## src/rtl/bcd_engine_arbiter_pkg.sv

```systemverilog
// Shared definitions for the BCD engine arbiter: FSM encoding, clock
// frequency and a constant-width helper.
package bcd_engine_arbiter_pkg;

   typedef enum logic {
      S_IDLE = 1'b0,
      S_WAIT = 1'b1
   } state_t;

   localparam int SYSCLOCK_FREQ = 100_000_000;

   // Ceiling log2, usable in constant expressions; clog2(1) = 0.
   function automatic int clog2(input int value);
      int r;
      r = 0;
      while ((1 << r) < value) r++;
      return r;
   endfunction

endpackage

```

## src/rtl/bcd_engine_arbiter_rr_priority_select.sv

```systemverilog
// Round-robin winner selection: the first set request bit found by searching
// upward circularly from the requester after last_grant.
module rr_priority_select
   import bcd_engine_arbiter_pkg::*;
#(
   parameter int NUM_REQ = 4,
   parameter int IDX_W   = clog2(NUM_REQ)
) (
   input  logic [NUM_REQ-1:0] req,
   input  logic [IDX_W-1:0]   last_grant,
   output logic               any,
   output logic [IDX_W-1:0]   grant
);

   // Rotate-and-priority-encode; the index wraps from NUM_REQ-1 back to 0.
   always_comb begin : sel
      int  idx;
      logic found;
      any   = |req;
      grant = '0;
      found = 1'b0;
      for (int i = 1; i <= NUM_REQ; i++) begin
         idx = int'(last_grant) + i;
         if (idx >= NUM_REQ) idx = idx - NUM_REQ;
         if (!found && req[idx]) begin
            grant = IDX_W'(idx);
            found = 1'b1;
         end
      end
   end

endmodule

```

## src/rtl/bcd_engine_arbiter.sv

```systemverilog
// Shares a single binary_to_bcd engine among NUM_REQ requesters: round-robin
// grant, operand capture, start pulse, result return and a watchdog abort.
module bcd_engine_arbiter
   import bcd_engine_arbiter_pkg::*;
#(
   parameter int NUM_REQ        = 4,
   parameter int INPUT_WIDTH    = 16,
   parameter int DECIMAL_DIGITS = 4,
   parameter int TIMEOUT_CYCLES = 1024
) (
   input  logic                          clk,
   input  logic                          rst_n,
   input  logic [NUM_REQ-1:0]            req,
   input  logic [NUM_REQ*INPUT_WIDTH-1:0] req_bin,
   output logic [NUM_REQ-1:0]            req_ack,
   output logic [NUM_REQ-1:0]            rsp_valid,
   output logic [4*DECIMAL_DIGITS-1:0]   rsp_bcd,
   output logic                          rsp_error,
   output logic                          busy,
   output logic [INPUT_WIDTH-1:0]        eng_bin,
   output logic                          eng_start,
   input  logic [4*DECIMAL_DIGITS-1:0]   eng_bcd,
   input  logic                          eng_dv
);

   localparam int IDX_W = clog2(NUM_REQ);
   localparam int WD_W  = clog2(TIMEOUT_CYCLES + 1);
   localparam int BCD_W = 4 * DECIMAL_DIGITS;

   state_t                 state, state_nxt;
   logic [IDX_W-1:0]       last_grant, last_grant_nxt;
   logic [WD_W-1:0]        wd, wd_nxt;
   logic [NUM_REQ-1:0]     req_ack_nxt, rsp_valid_nxt;
   logic [BCD_W-1:0]       rsp_bcd_nxt;
   logic                   rsp_error_nxt, busy_nxt, eng_start_nxt;
   logic [INPUT_WIDTH-1:0] eng_bin_nxt;

   logic                   any_req;
   logic [IDX_W-1:0]       grant;

   rr_priority_select #(
      .NUM_REQ (NUM_REQ),
      .IDX_W   (IDX_W)
   ) u_sel (
      .req        (req),
      .last_grant (last_grant),
      .any        (any_req),
      .grant      (grant)
   );

   // Next-state and next-output logic; every output is registered below.
   always_comb begin
      state_nxt      = state;
      last_grant_nxt = last_grant;
      wd_nxt         = wd;
      req_ack_nxt    = '0;
      rsp_valid_nxt  = '0;
      eng_start_nxt  = 1'b0;
      rsp_bcd_nxt    = rsp_bcd;
      rsp_error_nxt  = rsp_error;
      busy_nxt       = busy;
      eng_bin_nxt    = eng_bin;
      case (state)
         S_IDLE: begin
            // eng_dv is deliberately not looked at here
            if (any_req) begin
               eng_bin_nxt        = req_bin[int'(grant)*INPUT_WIDTH +: INPUT_WIDTH];
               eng_start_nxt      = 1'b1;
               req_ack_nxt[grant] = 1'b1;
               busy_nxt           = 1'b1;
               last_grant_nxt     = grant;
               wd_nxt             = '0;
               state_nxt          = S_WAIT;
            end
         end
         S_WAIT: begin
            // done is honoured only after the start pulse; it beats the watchdog
            if (eng_dv && !eng_start) begin
               rsp_bcd_nxt               = eng_bcd;
               rsp_valid_nxt[last_grant] = 1'b1;
               rsp_error_nxt             = 1'b0;
               busy_nxt                  = 1'b0;
               state_nxt                 = S_IDLE;
            end else if (wd == WD_W'(TIMEOUT_CYCLES - 1)) begin
               rsp_bcd_nxt               = '0;
               rsp_valid_nxt[last_grant] = 1'b1;
               rsp_error_nxt             = 1'b1;
               busy_nxt                  = 1'b0;
               state_nxt                 = S_IDLE;
            end else begin
               wd_nxt = wd + WD_W'(1);
            end
         end
         default: state_nxt = S_IDLE;
      endcase
   end

   // State and output registers with synchronous active-low reset.
   always_ff @(posedge clk) begin
      if (!rst_n) begin
         state      <= S_IDLE;
         last_grant <= IDX_W'(NUM_REQ - 1);
         wd         <= '0;
         req_ack    <= '0;
         rsp_valid  <= '0;
         rsp_bcd    <= '0;
         rsp_error  <= 1'b0;
         busy       <= 1'b0;
         eng_bin    <= '0;
         eng_start  <= 1'b0;
      end else begin
         state      <= state_nxt;
         last_grant <= last_grant_nxt;
         wd         <= wd_nxt;
         req_ack    <= req_ack_nxt;
         rsp_valid  <= rsp_valid_nxt;
         rsp_bcd    <= rsp_bcd_nxt;
         rsp_error  <= rsp_error_nxt;
         busy       <= busy_nxt;
         eng_bin    <= eng_bin_nxt;
         eng_start  <= eng_start_nxt;
      end
   end

endmodule

```

## config.mk

```make
export PLATFORM = ihp-sg13g2
export DESIGN_NAME = bcd_engine_arbiter
export DESIGN_NICKNAME = d
export VERILOG_FILES = /design/src/rtl/bcd_engine_arbiter_pkg.sv /design/src/rtl/bcd_engine_arbiter_rr_priority_select.sv /design/src/rtl/bcd_engine_arbiter.sv
export SDC_FILE = /design/constraint.sdc
export NUM_CORES = 1
export LEC_CHECK = 0
export ABC_AREA = 0
export BUFFER_PORTS_ARGS = -buffer_cell sg13g2_buf_2
export CORE_MARGIN = 35
export CORE_UTILIZATION = 50
export DETAILED_ROUTE_END_ITERATION = 6
export PLACE_DENSITY = 0.82
export SYNTH_ARGS = -nofsm -noshare
export SYNTH_HDL_FRONTEND = slang
export SYNTH_HIERARCHICAL = 1
export SYNTH_SLANG_ARGS = --single-unit
```

## constraint.sdc

```tcl
create_clock -name clk -period 1.7 [get_ports clk]
set_input_delay 0.255 -clock clk [delete_from_list [all_inputs] [get_ports clk]]
set_output_delay 0.255 -clock clk [all_outputs]
set_load 0.1 [all_outputs]
```

## ihp-sg13g2_excerpts/config.mk

```make
# Excerpt of ihp-sg13g2/config.mk
# The design's config.mk overrides what is set with ?=.
export DONT_USE_CELLS += \
sg13g2_lgcp_1 \
sg13g2_sighold \
sg13g2_slgcp_1 \
sg13g2_dfrbp_2
export MIN_ROUTING_LAYER    ?= Metal2
export MAX_ROUTING_LAYER    ?= Metal5
```

## ihp-sg13g2_excerpts/tech.lef

```lef
# Excerpt of ihp-sg13g2/lef/sg13g2_tech.lef
LAYER Metal2
  TYPE ROUTING ;
  DIRECTION VERTICAL ;
  PITCH 0.48 ;
  WIDTH 0.20 ;
END Metal2
LAYER Metal3
  TYPE ROUTING ;
  DIRECTION HORIZONTAL ;
  PITCH 0.42 ;
  WIDTH 0.20 ;
END Metal3
LAYER Metal4
  TYPE ROUTING ;
  DIRECTION VERTICAL ;
  PITCH 0.48 ;
  WIDTH 0.20 ;
END Metal4
LAYER Metal5
  TYPE ROUTING ;
  DIRECTION HORIZONTAL ;
  PITCH 0.42 ;
  WIDTH 0.20 ;
END Metal5
# Excerpt of ihp-sg13g2/lef/sg13g2_stdcell.lef
SITE CoreSite
  CLASS CORE ;
  SIZE 0.48 BY 3.78 ;
END CoreSite
```

## ihp-sg13g2_excerpts/setRC.tcl

```tcl
# Excerpt of ihp-sg13g2/setRC.tcl
# kohm/um and pF/um, for estimates until the routed wires are extracted.
set_layer_rc -layer Metal2 -resistance 2.53519E-03 -capacitance 1.69121E-04
set_layer_rc -layer Metal3 -resistance 1.54329E-03 -capacitance 1.82832E-04
set_layer_rc -layer Metal4 -resistance 6.31424E-04 -capacitance 1.66454E-04
set_layer_rc -layer Metal5 -resistance 6.84051E-04 -capacitance 8.57431E-05
set_wire_rc -signal -resistance 2.07259E-03 -capacitance 1.73072E-04
set_wire_rc -clock -resistance 2.48603E-03 -capacitance 1.44812E-04
```

## ihp-sg13g2_excerpts/cells.lib

```liberty
/* Excerpt of the cell library that the flow read, with its values unchanged. Cells: for some kinds
   of gate, the type with the most instances after synthesis of the first run. Some cells of the
   worst setup path after layout of the first run are included. Delay tables are given for some arcs
   of that path, cut to the rows and columns near its slews and loads. Where several tables fit an
   arc's edges, the slowest sets its delay; tables that set no delay on this path are left out.
   Other cells, attributes and tables are omitted. */
/* ihp-sg13g2/lib/sg13g2_stdcell_typ_1p20V_25C.lib */
library (sg13g2_stdcell_typ_1p20V_25C) {
  delay_model : table_lookup;
  capacitive_load_unit (1,pf);
  leakage_power_unit : "1pW";
  time_unit : "1ns";
  voltage_unit : "1V";
  nom_temperature : 25;
  nom_voltage : 1.2;
  operating_conditions (sg13g2_stdcell_typ_1p20V_25C) {
    process : 1;
    temperature : 25;
    voltage : 1.2;
  }
  lu_table_template (TIMING_DELAY_7x7ds1) {
    variable_1 : input_net_transition;
    variable_2 : total_output_net_capacitance;
  }
  cell (sg13g2_a21oi_1) {
    area : 9.072;
    cell_leakage_power : 114.477;
    pin (Y) {
      direction : "output";
      function : "!((A1*A2)+B1)";
      max_capacitance : 0.3;
    }
    pin (A1) {
      direction : "input";
      capacitance : 0.00301392;
    }
    pin (A2) {
      direction : "input";
      capacitance : 0.00304949;
    }
    pin (B1) {
      direction : "input";
      capacitance : 0.00287829;
    }
  }
  cell (sg13g2_a22oi_1) {
    area : 10.8486;
    pin (Y) {
      direction : "output";
      function : "!((A1*A2)+(B1*B2))";
      max_capacitance : 0.3;
      timing () {
        related_pin : "A2";
        timing_sense : negative_unate;
        timing_type : combinational;
        when : "(A1 * B1)";
        cell_rise (TIMING_DELAY_7x7ds1) {
          index_1 ("0.0966, 0.174");
          index_2 ("0.001, 0.0234, 0.039");
          values ( \
            "0.0914372, 0.225951, 0.315976", \
            "0.110246, 0.254308, 0.345001" \
          );
        }
      }
    }
    pin (A1) {
      direction : "input";
      capacitance : 0.00310361;
    }
    pin (A2) {
      direction : "input";
      capacitance : 0.00309569;
    }
    pin (B1) {
      direction : "input";
      capacitance : 0.00303787;
    }
    pin (B2) {
      direction : "input";
      capacitance : 0.00301539;
    }
  }
  cell (sg13g2_buf_1) {
    area : 7.2576;
    pin (X) {
      direction : "output";
      function : "A";
      max_capacitance : 0.3;
      timing () {
        related_pin : "A";
        timing_sense : positive_unate;
        timing_type : combinational;
        cell_fall (TIMING_DELAY_7x7ds1) {
          index_1 ("0.174, 0.3294, 0.6408");
          index_2 ("0.0234, 0.039");
          values ( \
            "0.163464, 0.198522", \
            "0.194589, 0.229552", \
            "0.237272, 0.27227" \
          );
        }
      }
    }
    pin (A) {
      direction : "input";
      capacitance : 0.00226339;
    }
  }
  cell (sg13g2_dfrbpq_1) {
    area : 48.9888;
    cell_leakage_power : 510.516;
    pin (Q) {
      direction : "output";
      function : "IQ";
      max_capacitance : 0.3;
      timing () {
        related_pin : "CLK";
        timing_sense : non_unate;
        timing_type : rising_edge;
        cell_rise (TIMING_DELAY_7x7ds1) {
          index_1 ("0.0186, 0.0966, 0.174");
          index_2 ("0.001, 0.0234, 0.039");
          values ( \
            "0.156312, 0.221556, 0.264872", \
            "0.193883, 0.259702, 0.303134", \
            "0.219552, 0.28525, 0.328671" \
          );
        }
      }
    }
    pin (CLK) {
      direction : "input";
      capacitance : 0.00276968;
    }
    pin (D) {
      direction : "input";
      capacitance : 0.00141962;
    }
    pin (RESET_B) {
      direction : "input";
      capacitance : 0.00508666;
    }
    ff (IQ,IQN) {
      clear : "RESET_B'";
      clocked_on : "CLK";
      next_state : "D";
    }
  }
  cell (sg13g2_inv_1) {
    area : 5.4432;
    cell_leakage_power : 63.0032;
    pin (Y) {
      direction : "output";
      function : "!(A)";
      max_capacitance : 0.3;
      timing () {
        related_pin : "A";
        timing_sense : negative_unate;
        timing_type : combinational;
        cell_fall (TIMING_DELAY_7x7ds1) {
          index_1 ("0.0966, 0.174");
          index_2 ("0.001, 0.0234");
          values ( \
            "0.0396842, 0.11785", \
            "0.0504068, 0.151895" \
          );
        }
      }
    }
    pin (A) {
      direction : "input";
      capacitance : 0.00286745;
    }
  }
  cell (sg13g2_nand2_1) {
    area : 7.2576;
    cell_leakage_power : 81.2456;
    pin (Y) {
      direction : "output";
      function : "!(A*B)";
      max_capacitance : 0.3;
    }
    pin (A) {
      direction : "input";
      capacitance : 0.00288593;
    }
    pin (B) {
      direction : "input";
      capacitance : 0.00297812;
    }
  }
  cell (sg13g2_o21ai_1) {
    area : 9.072;
    pin (Y) {
      direction : "output";
      function : "!((A1+A2)*B1)";
      max_capacitance : 0.3;
      timing () {
        related_pin : "A1";
        timing_sense : negative_unate;
        timing_type : combinational;
        cell_fall (TIMING_DELAY_7x7ds1) {
          index_1 ("0.0186, 0.0966, 0.174");
          index_2 ("0.001, 0.0234, 0.039, 0.0648");
          values ( \
            "0.0463427, 0.141384, 0.206096, 0.312835", \
            "0.0732122, 0.176555, 0.241735, 0.348663", \
            "0.089886, 0.206298, 0.274053, 0.382101" \
          );
        }
      }
    }
    pin (A1) {
      direction : "input";
      capacitance : 0.00337155;
    }
    pin (A2) {
      direction : "input";
      capacitance : 0.0033406;
    }
    pin (B1) {
      direction : "input";
      capacitance : 0.00320963;
    }
  }
}
```

Use of the excerpt's cells after synthesis of the first run
instances and area
  library cell                   number  total area (sq um)
  dfrbpq_1                       57      2792.4
  nand2_1                        48      348.4
  a21oi_1                        26      235.9
  inv_1                          26      141.5
  a22oi_1                        17      184.4
  buf_1                          9       65.3
  o21ai_1                        7       63.5
  types not in the excerpt (24)  88      1433.4
  total                          278     5264.7

Slew, load and delay along the final worst setup path of the first run
Loads are pin plus wire capacitance. Wire resistance can move a delay away from a plain table lookup.

start of the path
  kind = reg2reg
  launch clock arrival = 0.3270 ns

arc by arc
  library cell  pins      edges         wire delay to the input (ns)  input slew (ns)  load (pF)  cell delay (ns)  output arrival (ns)
  dfrbpq_1      CLK -> Q  rise -> rise  0.0000                        0.0308           0.0331     0.2542           0.5812
  and4_1        A -> X    rise -> rise  0.0004                        0.1396           0.0163     0.2149           0.7965
  and4_2        D -> X    rise -> rise  0.0002                        0.0900           0.0216     0.2388           1.0355
  o21ai_1       A1 -> Y   rise -> fall  0.0002                        0.0770           0.0312     0.2000           1.2357
  buf_1         A -> X    fall -> fall  0.0004                        0.1943           0.0360     0.1953           1.4314
  a22oi_1       A2 -> Y   fall -> rise  0.0006                        0.1180           0.0063     0.1293           1.5614
  inv_1         A -> Y    rise -> fall  0.0001                        0.1016           0.0025     0.0456           1.6071

at the end point
  data arrival time = 1.6071 ns
  data required time = 1.9131 ns
  path slack = 0.3060 ns

==> out/results.txt, run 1 <==
The slack of the critical path came out at 0.306 ns. The floorplan step set the die height to 173 um. The number of vias in the routed layout was 2734. TritonCTS built the clock tree. In this run, synthesis produced a sequential element count of 57.

The cell area that synthesis handed to floorplanning was 5270 um2. Walking the worst path, the cells encountered are and4_1, and4_2, o21ai_1, buf_1, a22oi_1, inv_1. The portion of synthesized cell area occupied by the leading cell type is 0.530. The final reports fail on fanout limit.

Total track usage: 0.0637. The logs give 0 for the antenna diode count and 0 for the number of gates resized after cts. The tools report the clock net sink count as 57. The tools report the cell chosen for the clock root as buf_4. The run gives 2846 as the via count of the first global-routing pass. The synthesized area divided by synthesized cell count is 18.9 um2, and the die area is 29800 um2. The class of the most critical hold timing path was input port to register. Summed over all layers, the global routing overflow is 0. The logs give 0.00679 V for the maximum resistive drop on vdd and 20100 um for the first-pass GRT wire length. STA classifies the critical path endpoint as a register. The logs give 6790 um for the total routed wire length on the Metal2 layer and 0 for the final hold violation count.

The count of hold buffers inserted by post-cts repair was 0. Final clock period utilization by the worst path: 0.820. Final number of max-transition violations: 0. Critical path's top delay family: simple AND/OR/NAND/NOR gates.

The run gives 4 as the count of H-tree levels built during CTS. For the worst-case headroom to the max-slew limit, the log shows 0.849. Detailed routing placed a total of 430 um of wire on Metal4. The run gives 0 as the number of well taps. Start point of the critical path: wd[0]. The pre-antenna-repair detailed-routing pass consisted of 4 iterations.

The remaining antenna violation count is 0. Data arrives at the worst endpoint at 1.61 ns. Clock-pin slew was measured on the worst setup and hold paths at 0.03 ns. The floorplan has 26 rows. The top-level I/O count was 130; the setup fix buffers added after clock tree synthesis was 0.

Detailed routing placed a total of 7030 um of wire on Metal3. The floorplan core area is 10000 um2. Source of the worst hold timing path: eng_bcd[6]. The detailed router finished its first iteration with 190 violations. The tools report the required arrival time at the worst endpoint as 1.91 ns. The HPWL after detailed placement is 12000 um.

Number of buffers added by the clock tree synthesis step: 17. Leaving out fill and tap cells, the most frequent cells in the layout are buf_2, dfrbpq_1, tiehi. Dividing the detail-routed via count by the number of cells gives 5.52. The share of the core filled with cells is 0.726, and the number of max-fanout violations in the final report is 1. Number of antenna violations at the first check in global routing: 0. The share of synthesized area occupied by flip-flops and latches came out at 0.530. The routed length per placed instance works out to 28.8 um. In the final timing run, aggregate negative setup slack is 0 ns.

Setup repair after global routing left no endpoint under its margin. The library cell with the largest summed area after synthesis is dfrbpq_1. After detailed routing, the number of remaining DRC violations is 0.

The delay of the slowest critical-path stage works out to 0.25 ns. Setup violations remaining at the end of the flow were counted as 0. For the starting density of the core, the log shows 0.524.

Sorting the synthesized cells by area gives the leading types as dfrbpq_1, mux4_1, nand2_1. No sink is reached through more buffers than the 2 on the longest clock path. The number of buffer cells added on primary ports came out at 129. The most common cell after layout, fill and taps aside is buf_2. The clock arrives with 0.00712 ns of skew. The largest fanout of any net on the critical path is 8, and the area overhead of the layout relative to synthesis is 38.6%. The share of layout cells above drive strength 1 came out at 0.313. The tools report the startpoint class of the critical path as a register. The net count of the finished layout is 577. The startpoint identified for the worst register-to-register timing path is wd[0]. For the wire length after detailed routing, the log shows 14200 um. The critical path in this run is classified as register to register. Slew at the pin closest to its max-slew limit: 0.378 ns. For this run, the number of Yosys warnings is 4. In this run the horizontal extent of the chip is 173 um. Dividing total power by cell area gives a power density of 524 nW/um2. The post-route worst hold slack is 0.111 ns.

The highest attainable clock frequency is 717 MHz. The final weighted congestion in routability-driven placement was 0.617; the maximum number of pins on one net before global-route repair was 17. The flow ran to the end, but the final reports show violations.

The cell count after synthesis was 278. The slowest stage of the critical path is the dfrbpq_1 cell. At the placement stage, the worst setup path has a slack of 0.240 ns. Cell leakage power: 0.218 uW. Fill cells in the final layout number 462. The number of buffers and inverters on the critical path is 2.

The number of different library cells used by synthesis comes to 31. The minimum clock period was 1.39 ns; the latest clock arrival within the worst-skew pair was 0.33 ns. For the max-capacitance violation count, the log shows 0.
cell usage after synthesis:
library cell	count
dfrbpq_1	57
nand2_1	48
a21oi_1	26
inv_1	26
a22oi_1	17
nor2_1	17
mux4_1	16
buf_1	9
nor4_1	9
o21ai_1	7
mux2_1	6
nand3_1	5
nand4_1	4
nor2b_1	4
and4_1	3
buf_2	3
nor3_1	3
a221oi_1	2
and3_1	2
and4_2	2
nand2b_1	2
a21oi_2	1
and2_1	1
buf_16	1
buf_4	1
buf_8	1
nand3b_1	1
nor2_2	1
nor2b_2	1
or4_1	1
tiehi	1
stage by stage:
stage / instance area, um2 / power [uW] / cells
floorplan: 5670 / 2530 / 334
global placement: 6870 / 2720 / 471
detailed placement: 6870 / 2730 / 471
CTS: 7300 / 3840 / 495
global route: 7300 / 3940 / 495
finish: 7300 / 3820 / 495
final timing paths:
path           endpoint  slack [ns]  cells past startpoint
min reg2reg      wd[10]        0.29                      2
max          rsp_bcd[4]        0.31                      6
min          rsp_bcd[6]        0.11                      3
max reg2reg  rsp_bcd[4]        0.31                      6
worst register-to-register path, stage delays in order, from the launching register on:
cell and delay, ns:
dfrbpq_1 0.25, and4_1 0.22, and4_2 0.24, o21ai_1 0.20, buf_1 0.20, a22oi_1 0.13
inv_1 0.05
state kept, by name, indices dropped and copies added, names as in the netlist:
signal,count
rsp_error,1
rsp_valid,4
eng_bin,16
wd,11
req_ack,4
last_grant,2
rsp_bcd,16
eng_start,1
busy,1
state,1
cell type report:
cell class | count | area, um2 | share of cell area
Clock buffer | 17 | 392 | 0.0537
Clock inverter | 7 | 38.1 | 0.00522
Inverter | 26 | 142 | 0.0194
Multi-Input combinational cell | 179 | 2150 | 0.294
Sequential cell | 57 | 2790 | 0.383
Tie cell | 57 | 414 | 0.0567
Timing Repair Buffer | 152 | 1370 | 0.188
routing by layer:
metal / global-route usage / part of all wire / vias to the layer above
Metal1: - / - / 1428
Metal2: 0.145 / 0.48 / 1241
Metal3: 0.113 / 0.49 / 65
Metal4: 0 / 0.030 / 0
Metal5: 0 / 0 / -
power breakdown:
part	switching (uW)	internal (uW)
combinational	487	269
sequential	35.0	1930
clock	386	719
kinds of logic after synthesis:
logic type	share of synthesized area
and+or+nand+nor	0.171
DFF	0.530
AOI/OAI and AO/OA	0.100
buffers and inverters	0.0603
muxes	0.136
other	0.00138
Power figures use the tool's default switching activity.
==> run 2, diff against run 1 <==
--- a/config.mk
+++ b/config.mk
@@ -8,9 +8,9 @@
 export ABC_AREA = 0
 export BUFFER_PORTS_ARGS = -buffer_cell sg13g2_buf_2
 export CORE_MARGIN = 35
-export CORE_UTILIZATION = 50
+export CORE_UTILIZATION = 45
 export DETAILED_ROUTE_END_ITERATION = 6
-export PLACE_DENSITY = 0.82
+export PLACE_DENSITY = 0.78
 export SYNTH_ARGS = -nofsm -noshare
 export SYNTH_HDL_FRONTEND = slang
 export SYNTH_HIERARCHICAL = 1
==> constraint.sdc (replaced) <==
create_clock -name clk -period 1.2 [get_ports clk]
set_input_delay 0.18 -clock clk [delete_from_list [all_inputs] [get_ports clk]]
set_output_delay 0.18 -clock clk [all_outputs]
set_load 0.1 [all_outputs]
==> out/results.txt, run 2 (synthesis gave the netlist of run 1 again) <==
The run gives 0 (unchanged) as the number of well taps. The number of buffers added by the clock tree synthesis step was 17 (unchanged); the areal power density over the cells was 717 nW/um2 (was 524 nW/um2). The source of the worst hold timing path is eng_bcd[2] (was eng_bcd[6]).

The tools report the startpoint class of the critical path as a register (unchanged). The DRC violations left came out at 0 (unchanged). Clock-pin slew on the worst setup and hold paths: 0.03 ns (about the same). The starting density of the core was 0.478 (was 0.524); the half-perimeter wire length after placement was 12200 um (was 12000 um).

The final setup skew was 0.00283 ns (was 0.00712 ns); the average via count per standard cell was 5.26 (was 5.52). The logs give 31700 um2 (was 29800 um2) for the die area and 0 (unchanged) for the final hold violation count. Setup repair after global routing could not meet its margin everywhere.

TritonCTS built the clock tree. The share of layout cells above drive strength 1 was 0.349 (was 0.313). The top-level I/O count came out at 130 (unchanged). The total of fill cells in the finished design came out at 536 (was 462). The start of the worst register-to-register path was wd[2] (was wd[0]). For the maximum resistive drop on vdd, the log shows 0.00763 V (was 0.00679 V).

The tools report the number of antenna violations at the first check in global routing as 0 (unchanged). The buffer depth of the longest clock path was 2 (unchanged); the width of the die was 178 um (was 173 um). Highest-count cells in the layout ignoring fill and taps: buf_2, tiehi, dfrbpq_1 (was buf_2, dfrbpq_1, tiehi). The tools report the via count of the first global-routing pass as 2863 (was 2846). The floorplan core area is 11000 um2 (was 10000 um2), and the number of max-fanout violations in the final report is 1 (unchanged). Maximum number of pins on one net before global-route repair: 17 (unchanged). The run gives 0.258 uW (was 0.218 uW) as the cell leakage power.

The number of rows created at floorplan was 27 (was 26); the slew at the pin closest to its max-slew limit was 0.245 ns (was 0.378 ns). The total track usage is 0.0607 (was 0.0637). The area taken by flip-flops and latches is 2800 um2 (was 2790 um2), and the wire length after detailed routing is 14600 um (was 14200 um). The logs give 2741 (was 2734) for the number of vias in the routed layout and 2190 um2 (was 2150 um2) for the multi-input combinational cell area. The logs give 0.611 (was 0.617) for the final weighted congestion in routability-driven placement and 0 (unchanged) for the max-capacitance violation count.

The final clock period utilization by the worst path was 0.989 (was 0.820). The tools report the cell chosen for the clock root as buf_4 (unchanged). The clock net sink count was 57 (unchanged). The antenna diode count is 0 (unchanged). The tools report the count of H-tree levels built during CTS as 4 (unchanged). The routed length per placed instance came out at 28.1 um (was 28.8 um). The detailed router's first-iteration violation count was 188 (was 190). Start point of the critical path: wd[2] (was wd[0]).

Failing checks: fanout limit (unchanged). The final number of max-transition violations is 0 (unchanged), and the first-pass GRT wire length is 20600 um (was 20100 um). The number of buffer cells added on primary ports was 129 (unchanged); the total of endpoints with negative setup slack in the final report was 0 (unchanged). The post-layout total power is 5530 uW (was 3820 uW), and the minimum clock period is 1.19 ns (was 1.39 ns). The worst path arrival time came out at 1.40 ns (was 1.61 ns). The share of the core filled with cells was 0.699 (was 0.726); the area overhead of the layout relative to synthesis was 46.4% (was 38.6%). Largest registers: eng_bin: 16 flops, rsp_bcd: 16 flops, wd: 11 flops (unchanged). The flow ran to the end, but the final reports show violations. The final non-filler cell total came out at 521 (was 495). The tools report the latest clock arrival within the worst-skew pair as 0.33 ns (about the same). The number of nets in the finished design was 603 (was 577).

The die extent in y was 178 um (was 173 um). The iteration count of the initial detailed-routing pass was 5 (was 4); the placement-stage cell area was 7100 um2 (was 6870 um2). Total overflow reported by the global router: 0 (unchanged).

The endpoint type of the worst setup path is a register (unchanged). Most common cell after layout, fill and taps aside: buf_2 (unchanged). The highest attainable clock frequency is 842 MHz (was 717 MHz). The total placed cells including tap cells was 487 (was 471). The type of the worst setup path was register to register (unchanged). The logs give 1.41 ns (was 1.91 ns) for the required arrival time at the worst endpoint and 0.01 ns (was 0.31 ns) for the reg2reg setup slack. For the remaining antenna violation count, the log shows 0 (unchanged). The largest fanout of any net on the critical path is 8 (unchanged). Class of the most critical hold timing path: input port to register (unchanged).

The run gives 0.0356 ns (was 0.111 ns) as the post-route worst hold slack. The finished layout cell area was 7710 um2 (was 7300 um2); the worst-case headroom to the max-slew limit was 0.902 (was 0.849).
[run 2: cell count changes in the layout (fill, tap and decap cells not counted), sizes merged]
cell	previous run	this run
buf	169	194
dlygate4sd3	0	1
[run 2: worst paths after layout]
| check | endpoint | cells after the start |
|---|---|---|
| setup / recovery | rsp_bcd[6] | 7 |
| hold / removal | rsp_bcd[2] | 3 |
| setup reg to reg | rsp_bcd[6] | 7 |
| hold reg to reg | wd[10] | 2 |
[run 2: repair_timing]
item,CTS,global route
resized for setup,1,16
hold buffers,0,1
endpoints found under the hold margin,0,1
pin swaps,2,11
endpoints found under the setup margin,10,41
setup buffers,1,8
[run 2: cell type report]
| class | count | share of cell area |
|---|---|---|
| sequential | 57 | 0.363 |
| multi-input combinational | 179 | 0.285 |
| timing repair buffer | 178 | 0.224 |
| tie | 57 | 0.0537 |
| clock buffer | 17 | 0.0508 |
| inverter | 26 | 0.0184 |
| clock inverter | 7 | 0.00494 |
[run 2: where the power goes]
group	switching [uW]	internal, uW
sequential	45.5	2730
clock	556	1020
combinational	721	460
total	1320	4210
[run 2: worst max-delay path: stages, from the launching register on]
cell and delay [ns]:
dfrbpq_1 0.19, and4_1 0.22, and4_2 0.20, o21ai_1 0.15, buf_4 0.14, buf_1 0.07, a22oi_1 0.07, inv_1 0.04
[run 2: layer usage]
layer / global-route usage / wire length, um / part of all wire / vias to the layer above
Metal5: 0 / 0 / 0 / -
Metal4: 0 / 412 / 0.028 / 0
Metal3: 0.109 / 7270 / 0.50 / 54
Metal2: 0.136 / 6950 / 0.48 / 1209
Metal1: - / - / - / 1478
[run 2: metrics by stage]
step	setup slack, ns	TNS (ns)
final	0.0126	0
after global routing	-0.0648	-0.271
after CTS	0.00135	0
after detailed placement	-0.0506	-0.512
after global placement	-0.0319	-0.196
after floorplan	0.0600	0
==> run 3, diff against run 2 <==
--- a/config.mk
+++ b/config.mk
@@ -10,6 +10,7 @@
 export CORE_MARGIN = 35
 export CORE_UTILIZATION = 45
 export DETAILED_ROUTE_END_ITERATION = 6
+export GPL_TIMING_DRIVEN = 0
 export PLACE_DENSITY = 0.78
 export SYNTH_ARGS = -nofsm -noshare
 export SYNTH_HDL_FRONTEND = slang
==> constraint.sdc (replaced) <==
create_clock -name clk -period 1 [get_ports clk]
set_input_delay 0.15 -clock clk [delete_from_list [all_inputs] [get_ports clk]]
set_output_delay 0.15 -clock clk [all_outputs]
set_load 0.1 [all_outputs]
==> out/results.txt, run 3 (synthesis gave the netlist of run 1 again) <==
The flow ran to the end, but the final reports show violations. Failing checks: fanout limit, setup timing (was fanout limit). Setup repair after global routing could not meet its margin everywhere. The detailed router's first-iteration violation count came out at 176 (was 188). The run gives 0 (unchanged) as the antenna diode count. The die extent in y is 178 um (unchanged), and the areal power density over the cells is 814 nW/um2 (was 717 nW/um2). The type of the worst setup path is register to register (unchanged). The minimum clock period works out to 1.24 ns (was 1.19 ns). The average via count per standard cell is 5.59 (was 5.26), and the total of fill cells in the finished design is 399 (was 536). The number of vias in the routed layout was 3126 (was 2741); the share of the core filled with cells was 0.785 (was 0.699). The source of the worst hold timing path was eng_bcd[1] (was eng_bcd[2]). The starting density of the core is 0.478 (unchanged), and the area taken by flip-flops and latches is 2810 um2 (was 2800 um2). Highest attainable clock frequency: 806 MHz (was 842 MHz). The area overhead of the layout relative to synthesis works out to 64.4% (was 46.4%). The routed length per placed instance was 31.9 um (was 28.1 um). Number of antenna violations at the first check in global routing: 0 (unchanged). Total placed cells including tap cells: 478 (was 487). The tools report the worst path arrival time as 1.44 ns (was 1.40 ns). The slowest stage cell on the critical path was and4_2 (was and4_1). Count of cells along the worst register-to-register path: 8 (was 7). For the final number of max-transition violations, the log shows 0 (unchanged). The half-perimeter wire length after placement was 12500 um (was 12200 um); the delay of the slowest critical-path stage was 0.20 ns (was 0.22 ns). The tools report the endpoint type of the worst setup path as a register (unchanged). The clock-pin slew on the worst setup and hold paths works out to 0.03 ns (about the same). The reg2reg setup slack was -0.24 ns (was 0.01 ns). The die area was 31700 um2 (unchanged). The via count of the first global-routing pass came out at 3170 (was 2863). The number of buffer cells added on primary ports works out to 129 (unchanged). The logs give 2400 um2 (was 2190 um2) for the multi-input combinational cell area and 17 (unchanged) for the number of buffers added by the clock tree synthesis step. The setup slack at placement was -0.587 ns (was -0.0506 ns); the instance count along the most critical hold path was 3 (unchanged).

The final clock period utilization by the worst path came out at 1.24 (was 0.989). The class of the most critical hold timing path was input port to register (unchanged). Highest-count cells in the layout ignoring fill and taps: buf_2, tiehi, dfrbpq_1 (unchanged). The width of the die is 178 um (unchanged). Cells traversed along the worst timing path: and4_2, buf_8, nand4_1, buf_2, a21oi_2, buf_8, o21ai_1, a21oi_2 (was and4_1, and4_2, o21ai_1, buf_4, buf_1, a22oi_1, inv_1). For the final hold violation count, the log shows 0 (unchanged).

For the post-layout total power, the log shows 7040 uW (was 5530 uW). The final setup skew is 0.00685 ns (was 0.00283 ns). The reg-to-reg endpoint was wd[9] (was rsp_bcd[6]). The worst hold endpoint is rsp_bcd[1] (was rsp_bcd[2]). TritonCTS built the clock tree. The run gives 57 (unchanged) as the clock net sink count.

Startpoint class of the critical path: a register (unchanged). The total of endpoints with negative setup slack in the final report is 53 (was 0). The run gives 4 (was 5) as the iteration count of the initial detailed-routing pass. The most common cell after layout, fill and taps aside was buf_2 (unchanged). The start of the worst register-to-register path is wd[4] (was wd[2]). The logs give 0.33 ns (about the same) for the latest clock arrival within the worst-skew pair and 130 (unchanged) for the top-level I/O count. The run gives 11000 um2 (unchanged) as the floorplan core area. The DRC violations left was 0 (unchanged). The final setup TNS was -7.64 ns (was 0 ns). The number of rows created at floorplan was 27 (unchanged); the number of well taps was 0 (unchanged). The tools report the final non-filler cell total as 559 (was 521). The tools report the required arrival time at the worst endpoint as 1.20 ns (was 1.41 ns). The slew at the pin closest to its max-slew limit came out at 0.271 ns (was 0.245 ns). The tools report the wire length after detailed routing as 17800 um (was 14600 um).

The largest fanout of any net on the critical path is 7 (was 8), and the worst-case headroom to the max-slew limit is 0.892 (was 0.902). The tools report the cell chosen for the clock root as buf_4 (unchanged). The share of layout cells above drive strength 1 works out to 0.460 (was 0.349). The count of H-tree levels built during CTS is 4 (unchanged). Largest registers: eng_bin: 16 flops, rsp_bcd: 16 flops, wd: 11 flops (unchanged). Max-capacitance violation count: 0 (unchanged). The slack of the critical path is -0.240 ns (was 0.0126 ns). The number of max-fanout violations in the final report came out at 1 (unchanged). Final weighted congestion in routability-driven placement: 0.616 (was 0.611). For the buffer depth of the longest clock path, the log shows 2 (unchanged). The tools report the maximum resistive drop on vdd as 0.0164 V (was 0.00763 V). Total track usage: 0.0712 (was 0.0607).

The maximum number of pins on one net before global-route repair was 17 (unchanged); the first-pass GRT wire length was 24200 um (was 20600 um). The total overflow reported by the global router came out at 0 (unchanged). For the number of nets in the finished design, the log shows 633 (was 603). Cell leakage power: 0.237 uW (was 0.258 uW).

For the remaining antenna violation count, the log shows 0 (unchanged).
## run 3: cell type report
type                            count  area share
Buffer                             14      0.0283
Tie cell                           57      0.0478
Clock inverter                      7     0.00440
Sequential cell                    57       0.325
Inverter                           26      0.0172
Clock buffer                       25      0.0520
Timing Repair Buffer              194       0.248
Multi-Input combinational cell    179       0.277
## run 3: power breakdown
group / internal [uW] / switching (uW)
combinational: 699 / 966
clock: 1310 / 728
sequential: 3280 / 59.4
total: 5290 / 1750
## run 3: timing repair
action,CTS,global route
hold endpoints to repair,8,2
resized for setup,75,44
setup endpoints to repair,57,56
setup buffers,33,9
pin swaps,47,27
hold buffers,8,2
## run 3: worst max-delay path: cells and delay by family, from the launching register on
family / cells / cell delay, ns
compound gates: 3 / 0.25
buf+inv: 3 / 0.32
simple gates: 2 / 0.35
flops: 1 / 0.19
## run 3: per-layer routing
metal | up-vias | global-route usage | wire length, um
Metal1 | 1548 | - | -
Metal2 | 1460 | 0.165 | 8510
Metal3 | 118 | 0.123 | 8480
Metal4 | 0 | 0.000979 | 848
Metal5 | - | 0 | 0
## run 3: worst max-delay path by stage
stage	start	to	slack (ns)	depth (start not counted)
3_3_place_gp	wd[4]	rsp_bcd[6]	-0.21	7
4_1_cts	last_grant[1]	eng_bin[13]	-0.18	9
2_1_floorplan	wd[0]	rsp_bcd[10]	-0.08	7
3_5_place_dp	last_grant[1]	eng_bin[7]	-0.59	8
6_report	wd[4]	wd[9]	-0.24	8
5_1_grt	wd[4]	wd[9]	-0.28	8
## run 3: stage by stage
| step | hold slack [ns] | area (um2) |
|---|---|---|
| 6_report | 0.00767 | 8650 |
| 5_1_grt | -0.00105 | 8650 |
| 4_1_cts | 0.00192 | 8350 |
| 3_5_place_dp | 0.255 | 7050 |
| 3_3_place_gp | 0.278 | 6950 |
| 2_1_floorplan | 0.233 | 5780 |
